File: src/rtl/pe_array_ctrl_pkg.sv
// Shared types and parameter helpers for the PE array sequencer.
// FSM state encoding plus the derived-size functions used by the top and its timer.
package pe_array_ctrl_pkg;

   typedef enum logic [1:0] {
      ST_IDLE = 2'd0,
      ST_LOAD = 2'd1,
      ST_WAIT = 2'd2,
      ST_EMIT = 2'd3
   } state_e;

   function automatic int calc_ndiag(input int rows, input int cols);
      return rows + cols - 1;
   endfunction

   function automatic int calc_lat(input int delay_cycles, input int cols, input int extra_lat);
      return delay_cycles * cols + extra_lat;
   endfunction

   function automatic int calc_cnt_w(input int lat);
      return (lat < 1) ? 1 : $clog2(lat + 1);
   endfunction

endpackage

File: src/rtl/pe_lat_timer.sv
// Countdown timer covering the array pipeline latency; expires LAT edges after load.
// expire_o is only meaningful after a load; it idles high once the count reaches zero.
module pe_lat_timer
   import pe_array_ctrl_pkg::*;
#(
   parameter int LAT = 30
) (
   input  logic clk,
   input  logic rst,
   input  logic load_i,
   output logic expire_o
);

   localparam int CNT_W = calc_cnt_w(LAT);
   localparam logic [CNT_W-1:0] LOAD_VAL = CNT_W'(LAT - 1);

   logic [CNT_W-1:0] cnt_q;
   logic [CNT_W-1:0] cnt_d;

   always_comb begin
      cnt_d = cnt_q;
      if (load_i) begin
         cnt_d = LOAD_VAL;
      end else if (cnt_q != '0) begin
         cnt_d = cnt_q - 1'b1;
      end
   end

   always_ff @(posedge clk or posedge rst) begin
      if (rst) begin
         cnt_q <= '0;
      end else begin
         cnt_q <= cnt_d;
      end
   end

   assign expire_o = (cnt_q == '0);

endmodule

File: src/rtl/pe_array_seq_ctrl.sv
// Pass sequencer for the systolic PE array: load ifmap, wait array latency, emit psums.
// Input taken only in LOAD; result held in EMIT until out_ready, unbounded backpressure.
module pe_array_seq_ctrl
   import pe_array_ctrl_pkg::*;
#(
   parameter int PE_WIDTH     = 4,
   parameter int NUM_ROWS     = 3,
   parameter int NUM_COLS     = 3,
   parameter int DELAY_CYCLES = 10,
   parameter int EXTRA_LAT    = 0,
   parameter int PASS_W       = 8,
   localparam int NDIAG       = calc_ndiag(NUM_ROWS, NUM_COLS),
   localparam int LAT         = calc_lat(DELAY_CYCLES, NUM_COLS, EXTRA_LAT)
) (
   input  logic                         clk,
   input  logic                         rst,
   input  logic                         start,
   input  logic [PASS_W-1:0]            num_passes,
   output logic                         busy,
   output logic                         done,
   output logic [PASS_W-1:0]            pass_idx,
   input  logic                         in_valid,
   output logic                         in_ready,
   input  logic [PE_WIDTH*NDIAG-1:0]    in_data,
   output logic [PE_WIDTH*NDIAG-1:0]    arr_ifmap_flat,
   input  logic [PE_WIDTH*NUM_COLS-1:0] arr_psum_flat,
   output logic                         out_valid,
   input  logic                         out_ready,
   output logic [PE_WIDTH*NUM_COLS-1:0] out_data
);

   state_e                         state_q;
   logic [PASS_W-1:0]              pass_idx_q;
   logic [PASS_W-1:0]              npass_q;
   logic [PE_WIDTH*NDIAG-1:0]      ifmap_q;
   logic [PE_WIDTH*NUM_COLS-1:0]   out_data_q;
   logic                           out_valid_q;
   logic                           done_q;
   logic                           tmr_load;
   logic                           tmr_expire;

   assign in_ready = (state_q == ST_LOAD);
   assign tmr_load = in_valid && in_ready;

   pe_lat_timer #(
      .LAT (LAT)
   ) u_timer (
      .clk      (clk),
      .rst      (rst),
      .load_i   (tmr_load),
      .expire_o (tmr_expire)
   );

   always_ff @(posedge clk or posedge rst) begin
      if (rst) begin
         state_q     <= ST_IDLE;
         pass_idx_q  <= '0;
         npass_q     <= '0;
         ifmap_q     <= '0;
         out_data_q  <= '0;
         out_valid_q <= 1'b0;
         done_q      <= 1'b0;
      end else begin
         done_q <= 1'b0;
         unique case (state_q)
            ST_IDLE: begin
               if (start) begin
                  // A zero-pass job completes on the spot without touching either stream.
                  if (num_passes != '0) begin
                     npass_q    <= num_passes;
                     pass_idx_q <= '0;
                     state_q    <= ST_LOAD;
                  end else begin
                     done_q <= 1'b1;
                  end
               end
            end
            ST_LOAD: begin
               if (in_valid) begin
                  ifmap_q <= in_data;
                  state_q <= ST_WAIT;
               end
            end
            ST_WAIT: begin
               if (tmr_expire) begin
                  out_data_q  <= arr_psum_flat;
                  out_valid_q <= 1'b1;
                  state_q     <= ST_EMIT;
               end
            end
            ST_EMIT: begin
               if (out_ready) begin
                  out_valid_q <= 1'b0;
                  if (pass_idx_q == npass_q - 1'b1) begin
                     state_q <= ST_IDLE;
                     done_q  <= 1'b1;
                  end else begin
                     pass_idx_q <= pass_idx_q + 1'b1;
                     state_q    <= ST_LOAD;
                  end
               end
            end
            default: state_q <= ST_IDLE;
         endcase
      end
   end

   assign busy           = (state_q != ST_IDLE);
   assign done           = done_q;
   assign pass_idx       = pass_idx_q;
   assign arr_ifmap_flat = ifmap_q;
   assign out_valid      = out_valid_q;
   assign out_data       = out_data_q;

endmodule

File: config.mk
export PLATFORM = ihp-sg13g2
export DESIGN_NAME = pe_array_seq_ctrl
export DESIGN_NICKNAME = d
export VERILOG_FILES = /design/src/rtl/pe_array_ctrl_pkg.sv /design/src/rtl/pe_lat_timer.sv /design/src/rtl/pe_array_seq_ctrl.sv
export SDC_FILE = /design/constraint.sdc
export NUM_CORES = 1
export LEC_CHECK = 0
export BUFFER_PORTS_ARGS = -buffer_cell sg13g2_buf_2
export CORE_MARGIN = 25
export CORE_UTILIZATION = 54
export DETAILED_ROUTE_END_ITERATION = 6
export MAX_ROUTING_LAYER = Metal4
export PLACE_DENSITY = 0.89
export SLEW_MARGIN = 20
export SYNTH_ARGS = -nofsm -noshare
export SYNTH_HDL_FRONTEND = slang
export SYNTH_HIERARCHICAL = 1
export SYNTH_SLANG_ARGS = --single-unit
File: constraint.sdc
create_clock -name clk -period 3.1 [get_ports clk]
set_input_delay 0.31 -clock clk [delete_from_list [all_inputs] [get_ports clk]]
set_output_delay 0.31 -clock clk [all_outputs]
set_load 0.02 [all_outputs]
==> results of run 1 <==
-- cell families (layout without fill, tap and decap cells) --
logic type / Yosys count / in the layout / synth area share, %
compound gates: 33 / 33 / 7.07
xor+xnor: 5 / 5 / 1.51
buf+inv: 22 / 141 / 3.27
flops: 57 / 57 / 57.9
mux: 45 / 45 / 17.0
simple gates: 65 / 65 / 13.2
-- layout by cell type, fill, tap and decap left out, drive strengths merged --
| cell | n |
|---|---|
| nor2 | 12 |
| nor3 | 4 |
| xnor2 | 2 |
| inv | 21 |
| nand2 | 11 |
| a22oi | 1 |
| xor2 | 3 |
| dfrbpq | 57 |
| nor4 | 8 |
| nor2b | 5 |
| a221oi | 4 |
| and3 | 1 |
| and2 | 7 |
| mux2 | 45 |
| buf | 120 |
| o21ai | 11 |
| nand3b | 2 |
| nand3 | 3 |
| a21oi | 12 |
| or3 | 2 |
| nand4 | 2 |
| nand2b | 4 |
| a21o | 5 |
| or4 | 4 |
-- routing by layer --
layer / up-vias / wire length (um) / global-route usage (%)
Metal3: 36 / 4510 / 10.8
Metal1: 1083 / - / -
Metal2: 965 / 5430 / 17.2
Metal4: 0 / 152 / 0
Metal5: - / 0 / -
-- state kept, by name (all words and copies together), names as in the netlist --
name and count:
arr_ifmap_flat 20, out_data 12, npass_q 8, pass_idx 8, u_timer/cnt_q 5, state_q 2, done 1, out_valid 1
-- power breakdown --
group	internal, W	total, W	switching (W)
Sequential	0.00144	0.00160	0.000157
Clock	0.000394	0.000608	0.000214
Combinational	0.000422	0.000854	0.000432
Total	0.00226	0.00306	0.000803
-- worst max-delay path, cell delays in order (launching register included) --
cell and delay (ps):
dfrbpq_1 230, nor4_2 250, xnor2_1 140, a221oi_1 130, nor4_2 230, buf_1 200, a221oi_1 110, o21ai_1 110
-- layout make-up --
type	count	area (um2)	area share [%]
repair buffers	103	907	14.9
clock inverters	7	38.1	0.627
inverters	14	76.2	1.25
multi-input cells	148	1870	30.8
clock buffers	17	392	6.45
flip-flops and latches	57	2790	46.0
-- worst paths after layout --
kind                                   from               end  depth (start not counted)  slack [ps]
setup reg to reg                 npass_q[0]       pass_idx[6]                          7        1570
max in group asynchronous               rst        npass_q[3]                          4        2230
min in group asynchronous               rst  u_timer/cnt_q[4]                          2         280
hold reg to reg                   out_valid         out_valid                          1         310
hold / removal             arr_psum_flat[6]       out_data[6]                          2         170
setup / recovery                 npass_q[0]       pass_idx[6]                          7        1570
-- stage by stage --
step | instances | setup WS, ps | utilization, % | total power [W] | cell area, um2
global route | 346 | 1390 | 71.6 | 0.00322 | 6080
detailed placement | 322 | 1600 | 66.5 | 0.00247 | 5650
finish | 346 | 1570 | 71.6 | 0.00306 | 6080
CTS | 346 | 1570 | 71.6 | 0.00309 | 6080
floorplan | 227 | 1670 | - | 0.00214 | 4820
global placement | 322 | 1650 | 66.5 | 0.00244 | 5650
-- synth_stat cells --
master     n
xor2_1     3
nor3_1     4
nor2_1    12
mux2_1    44
nor2b_1    5
nand2_2    1
or3_2      2
xnor2_1    2
buf_8      1
nor4_2     2
or4_2      2
a221oi_1   4
nand3_1    3
or4_1      2
nor4_1     6
inv_1     14
buf_1      6
nand2_1   10
a21oi_1   12
and2_1     7
nand2b_1   4
mux2_2     1
a22oi_1    1
nand3b_1   2
a21o_1     5
nand4_1    2
o21ai_1   11
and3_1     1
dfrbpq_1  57
buf_4      1
==> flow_summary.ini, run 1 <==
[run_status]
status = complete, but fails checks
violations = fanout limit

[pwr]
leakage_nw = 194
power_density_nw_per_um2 = 504
vdd_ir_drop_max_mv = 3.23

[final_layout]
drive_above_1_share_pct = 32.7
layout.nets = 386
num-fill-cells = 384
area_growth_pct = 26.0
n_antenna_cell = 0

[floorplan]
core_area_um2 = 8490
num_io_pins = 89
fp.dieW_um = 144
dieHeight_um = 144
rows = 24
taps = 0
dieArea_um2 = 20900
initial_core_util_pct = 56.8

[synth]
ys_seq_area_share_pct = 57.9
synthesis.area_um2 = 4820
post-synth-top-area-cell = dfrbpq_1
synth-seq-cells = 57
syn_area_per_cell_um2 = 21.2
synth_cell_types = 30
synth.net_count = 272
synth.area.top_cells = dfrbpq_1 (58%), mux2_1 (17%), a21oi_1 (2.3%)
synth_cells = 227
synth_top_area_share_pct = 57.9
ys_warn_count = 4

[detailed_routing]
avgRoutedWirePerCell_um = 29.2
route.vias.total = 2084
ant_nets = 0
viasPerCell = 6.02
drc_errors = 0
drtIter0Drc = 134
drt_wl_total_mm = 10.1
dr.pass1.iters = 4

[timing]
period_needed_ps = 1530
period_share_pct = 49.2
clock_skew_ps = 4.37
hold_slack_ps = 167
fmax_mhz = 655
finalSetupTns_ps = 0
rsz0062_at_grt = no
drv_slew = 0
drv_fanout = 1
hold_viol_final = 0
worstMarginPinSlew_ps = 302
relSlewSlack_pct = 87.9
setup_viol = 0

[clock_network]
numCtsBuffers = 17
ctsResizeCount = 0
postCtsSetupBuffers = 0
clock_latency_ps = 330
cts_tree = built
cts_root_buffer = buf_4
cts.clk_slew.worst_paths_ps = 30
clock_sinks = 57
clock_path_buffers = 2
holdBufCountCts = 0
cts.htree.levels = 4

[global_routing]
grt_max_degree = 17
antenna_found_initial = 0
grt_use_total_pct = 9.47
grt_pass1_wl_mm = 15.7
gr-total-overflow = 0
first_global_vias = 2260

[critical_path]
end_kind = register
path_class = reg2reg
critical_path.startpoint_type = register
cp_data_required_time_ps = 3300
worst-path-max-fanout = 6
arrival_ps = 1720

[placement]
dp_hpwl_mm = 8.12
place_congestion = 0.666
io_buffer_count = 88

[hold_path]
min_path_type = in2reg

[flow_run]
maxCapViolations = 0
(Power assumes the default switching activity.)
==> run 2: changes to the inputs <==
--- a/config.mk
+++ b/config.mk
@@ -5,12 +5,13 @@
 export SDC_FILE = /design/constraint.sdc
 export NUM_CORES = 1
 export LEC_CHECK = 0
+export ABC_AREA = 1
 export BUFFER_PORTS_ARGS = -buffer_cell sg13g2_buf_2
 export CORE_MARGIN = 25
-export CORE_UTILIZATION = 54
+export CORE_UTILIZATION = 47
 export DETAILED_ROUTE_END_ITERATION = 6
 export MAX_ROUTING_LAYER = Metal4
-export PLACE_DENSITY = 0.89
+export PLACE_DENSITY = 0.82
 export SLEW_MARGIN = 20
 export SYNTH_ARGS = -nofsm -noshare
 export SYNTH_HDL_FRONTEND = slang
==> constraint.sdc (replaced) <==
create_clock -name clk -period 1.22 [get_ports clk]
set_input_delay 0.122 -clock clk [delete_from_list [all_inputs] [get_ports clk]]
set_output_delay 0.122 -clock clk [all_outputs]
set_load 0.02 [all_outputs]
==> run 2 against run 1 <==
  * The flow finishes with violations (fanout limit, setup timing)
  * Design area up 16%
  * Fmax up 18%
  * Combinational power rose to 2.8 times the previous value
  * Die area up 11%
  * Power rose to 2.6 times the previous value
  * Sequential share of layout area down 6.4 points
  * Non-clock buffer count up 56
  * Highest routed layer unchanged
  * Wire length up 19%
  * Critical path depth up 4
  * Synthesized area up 1.5%
==> flow_summary.ini, run 2 <==
[final_layout]
n_antenna_cell = 0
layout.nets = 493
drive_above_1_share_pct = 29.9
layout_commonest_cell = buf_2
area_growth_pct = 44.5
num-fill-cells = 420
largest_reg_flops = 20
final_cell_mix = buf_2 (97), dfrbpq_1 (54), nand2_1 (51), dlygate4sd3_1 (39), inv_1 (37)
multi_input_area_um2 = 1900
stdcell_area_um2 = 7070
utilization_pct = 71.0
regArea_um2 = 2800

[global_routing]
grt_pass1_wl_mm = 18.1
antenna_found_initial = 0
grt_max_degree = 17
first_global_vias = 2483
gr-total-overflow = 0
grt_use_total_pct = 9.84

[timing]
setup_viol = 10
setup_ws_ps = -68.2
hold_viol_final = 0
drv_slew = 0
period_needed_ps = 1290
fmax_mhz = 776
drv_fanout = 1
worstMarginPinSlew_ps = 232
rsz0062_at_grt = yes
period_share_pct = 106
clock_skew_ps = 3.52
relSlewSlack_pct = 90.7
finalSetupTns_ps = -514

[pwr]
power_frac_seq_pct = 49.6
comb_power_share_pct = 29.8
switchingPower_w = 0.00224
total_power_w = 0.00807
power.share.clock_pct = 20.6
leakage_nw = 246
switching_share_pct = 27.7
intPower_w = 0.00583
vdd_ir_drop_max_mv = 11.1
power_density_nw_per_um2 = 1140

[floorplan]
dieHeight_um = 152
num_io_pins = 89
core_area_um2 = 9950
initial_core_util_pct = 49.2
fp.dieW_um = 152
taps = 0
dieArea_um2 = 23100
rows = 26

[clock_network]
clock_path_buffers = 2
cts.clk_slew.worst_paths_ps = 30
clock_sinks = 57
cts_tree = built
numCtsBuffers = 17
cts_root_buffer = buf_4
clock_latency_ps = 330
cts.htree.levels = 4

[detailed_routing]
drtIter0Drc = 143
avgRoutedWirePerCell_um = 26.0
route.vias.total = 2492
dr.pass1.iters = 4
drc_errors = 0
ant_nets = 0
drt_wl_total_mm = 12.0
viasPerCell = 5.41

[placement]
io_buffer_count = 88
pre_cts_slack_ps = -75.0
dpl_cell_area_um2 = 5840
dp_hpwl_mm = 8.24
place_congestion = 0.668

[run_status]
status = complete, but fails checks
violations = fanout limit, setup timing

[synth]
syn_area_per_cell_um2 = 17.7
synth_cells = 277
synth-seq-cells = 57
synth_ff_type = dfrbpq_1
ys_seq_area_share_pct = 57.1
post-synth-top-area-cell = dfrbpq_1
synth.net_count = 322
synthSimpleGateAreaFrac_pct = 20.4
synthTopCellsByCount = dfrbpq_1 (57), nand2_1 (57), mux2_1 (32), inv_1 (31), nor2_1 (22)
synth-xor-area-share_pct = 1.78
synth_compound_area_share_pct = 3.78
synth_comb_area_leader = simple AND/OR/NAND/NOR gates
ys_warn_count = 4
synthMuxAreaShare_pct = 11.9
synth_cell_types = 24
synth.area.top_cells = dfrbpq_1 (57%), mux2_1 (12%), nand2_1 (8.5%)
synth_top_area_share_pct = 57.1
synthesis.area_um2 = 4890

[critical_path]
critical_path.startpoint_type = register
arrival_ps = 1490
path_class = reg2reg
cp_data_required_time_ps = 1430
end_kind = register
worst-path-max-fanout = 8

[hold_path]
min_path_type = in2reg

[flow_run]
maxCapViolations = 0
==> run 2: power by group through the flow <==
| stage | registers (W) | logic, W | clock network [W] |
|---|---|---|---|
| 6_report | 0.00400 | 0.00240 | 0.00166 |
| 5_1_grt | 0.00407 | 0.00264 | 0.00177 |
| 4_1_cts | 0.00397 | 0.00235 | 0.00168 |
| 3_5_place_dp | 0.00400 | 0.00220 | 0 |
| 3_3_place_gp | 0.00396 | 0.00215 | 0 |
| 2_1_floorplan | 0.00425 | 0.00110 | 0 |
==> run 2: layer usage <==
metal / track usage (%) / vias to the layer above / wire length, um
Metal1: - / 1302 / -
Metal4: 0 / 0 / 243
Metal5: - / - / 0
Metal3: 8.96 / 59 / 4210
Metal2: 20.8 / 1131 / 7550
==> run 2: path summary, 6_finish.rpt <==
kind / from / to / slack (ps) / depth (start not counted)
setup / recovery: npass_q[0] / pass_idx[3] / -70 / 11
hold / removal: arr_psum_flat[6] / out_data[6] / 20 / 2
setup reg to reg: npass_q[0] / pass_idx[3] / -70 / 11
hold reg to reg: npass_q[7] / npass_q[7] / 320 / 2
max in group asynchronous: rst / arr_ifmap_flat[8] / 760 / 4
min in group asynchronous: rst / arr_ifmap_flat[1] / 90 / 2
==> run 2: cell families after synthesis <==
kind of cell | after synthesis
simple gates | 123
flops | 57
buf+inv | 39
mux | 32
compound gates | 20
xor+xnor | 6
==> run 2: metrics by stage <==
| step | cells | hold WS [ps] |
|---|---|---|
| final | 461 | 22.3 |
| after global routing | 461 | 4.66 |
| after CTS | 460 | 9.32 |
| after detailed placement | 384 | 297 |
| after global placement | 384 | 289 |
| after floorplan | 277 | 221 |
==> run 2: final cells by class <==
cell class / count / area share [%]
multi-input cells: 181 / 26.8
flip-flops and latches: 57 / 39.6
clock buffers: 25 / 6.37
repair buffers: 159 / 24.2
clock inverters: 7 / 0.539
inverters: 32 / 2.52
==> run 2: critical path: stages (launching register included) <==
cell and delay (ps):
dfrbpq_2 190, nor2_2 100, nand4_1 110, buf_2 130, nand2_2 40, xnor2_1 100, nand2_1 90, nor2_2 70
nand3_1 110, buf_2 140, nand3_1 50, nand2_1 50
==> run 2: what timing repair did <==
item                                   CTS  global route
resized for setup                        4            12
setup buffers                            6             1
endpoints found under the hold margin   38             1
pin swaps                               13             5
setup endpoints to repair                9            26
hold buffers                            38             1
==> run 3: changes to the inputs <==
==> constraint.sdc (replaced) <==
create_clock -name clk -period 1.22 [get_ports clk]
set_input_delay 0.244 -clock clk [delete_from_list [all_inputs] [get_ports clk]]
set_output_delay 0.244 -clock clk [all_outputs]
set_load 0.02 [all_outputs]
==> run 3 against run 2 <==
  * The flow still finishes with violations (fanout limit, setup timing)
  * Wire length down 13%
  * Sequential power about the same
  * Flip-flop and latch count unchanged
  * Via count down 8.7%
  * Critical path depth up 2
  * Fmax down 3.7%
  * Setup slack worse by 49 ps
  * Clock power about the same
  * Critical path type unchanged
  * Critical endpoint is now pass_idx[6]
  * Largest cell class unchanged
==> flow_summary.ini, run 3 (synthesis gave the netlist of run 2 again) <==
[critical_path]
end_kind = register
path_class = reg2reg
arrival_ps = 1540
critical_path.startpoint_type = register
worst-path-max-fanout = 8
cp_data_required_time_ps = 1430

[placement]
post-place-cells = 383
dp_hpwl_mm = 8.12
pre_cts_slack_ps = -77.4
io_buffer_count = 88
place_congestion = 0.668

[pwr]
power_density_nw_per_um2 = 1230
leakage_nw = 266
vdd_ir_drop_max_mv = 15.1

[floorplan]
dieHeight_um = 152
num_io_pins = 89
fp.dieW_um = 152
initial_core_util_pct = 49.2
rows = 26
dieArea_um2 = 23100
core_area_um2 = 9950
taps = 0

[clock_network]
cts_root_buffer = buf_4
cts.clk_slew.worst_paths_ps = 30
cts_tree = built
holdBufCountCts = 0
cts.htree.levels = 4
numCtsBuffers = 17
clock_latency_ps = 320
clock_path_buffers = 2
clock_sinks = 57

[global_routing]
grt_use_metal2_pct = 17.6
use_metal3_pct = 8.59
gr-total-overflow = 0
first_global_vias = 2355
grt_use_total_pct = 8.71
top_usage_layer = Metal2
grt_pass1_wl_mm = 16.1
groute.layer.metal4.usage_pct = 0
antenna_found_initial = 0
grt_max_degree = 17

[timing]
setup_viol = 10
drv_slew = 0
fmax_mhz = 748
period_needed_ps = 1340
rsz0062_at_grt = yes
clock_skew_ps = 3.68
hold_slack_ps = 92.8
relSlewSlack_pct = 90.8
drv_fanout = 1
setup_ws_ps = -117
hold_viol_final = 0
period_share_pct = 110
finalSetupTns_ps = -1000
worstMarginPinSlew_ps = 231

[run_status]
status = complete, but fails checks
violations = fanout limit, setup timing

[detailed_routing]
drt_wl_total_mm = 10.4
ant_nets = 0
route.vias.total = 2275
avgRoutedWirePerCell_um = 24.6
viasPerCell = 5.38
drc_errors = 0
wl_metal2_mm = 6.18
wl_metal3_mm = 3.96
route.metal4.wl_um = 275
drtIter0Drc = 117
dr.pass1.iters = 4

[final_layout]
drive_above_1_share_pct = 35.9
n_antenna_cell = 0
final_cell_mix = buf_2 (100), dfrbpq_1 (53), nand2_1 (42), inv_1 (36), mux2_1 (32)
area_growth_pct = 32.5
utilization_pct = 65.1
final_cells = 423
largest_reg_flops = 20
layout_commonest_cell = buf_2
layout.nets = 455

[flow_run]
maxCapViolations = 0

[hold_path]
min_path_type = in2reg
-- run 3: worst paths after layout --
path                                     from                 end  slack [ps]  cells after the start
worst max-delay path               npass_q[0]         pass_idx[6]        -120                     13
worst min register to register      out_valid           out_valid         300                      2
max in group asynchronous                 rst  arr_ifmap_flat[17]         700                      3
worst max register to register     npass_q[0]         pass_idx[6]        -120                     13
worst min-delay path            num_passes[0]          npass_q[0]          90                      3
min in group asynchronous                 rst   arr_ifmap_flat[0]         220                      2
-- run 3: layer usage --
metal	share of wire, %	vias to the layer above
Metal5	0	-
Metal4	2.6	0
Metal3	38	49
Metal2	59	997
Metal1	-	1229
-- run 3: area by class of cell --
class | instances | area [um2]
fill | 483 | 3470
sequential | 57 | 2800
multi-input combinational | 181 | 1920
timing repair buffer | 121 | 1100
clock buffer | 25 | 450
inverter | 32 | 180
clock inverter | 7 | 38.1
-- run 3: critical path, cell delays in order, from the launching register on --
cell and delay [ps]:
dfrbpq_2 190, nor2_2 90, nand4_1 140, buf_2 140, nand2_2 40, nand2_1 60, nand2_1 40, nand2_1 70
nor2_2 70, nand3_1 140, nand2_2 70, buf_8 90, nand2_2 50, nand2_1 30
-- run 3: what timing repair did --
item                       in CTS  in global routing
setup buffers                   5                  4
setup endpoints to repair       9                 25
resized for setup               5                 21
cloned                          0                  0
pin swaps                      13                 12
-- run 3: where the power goes --
part	internal, W	switching [W]	total (W)
registers	0.00365	0.000324	0.00398
clock network	0.00108	0.000556	0.00163
logic	0.00108	0.00126	0.00234
total	0.00580	0.00214	0.00795
-- run 3: stage by stage --
stage	power (W)	instance area (um2)
3_5_place_dp	0.00619	5840
2_1_floorplan	0.00535	4900
4_1_cts	0.00792	6380
3_3_place_gp	0.00611	5840
5_1_grt	0.00837	6480
6_report	0.00795	6480
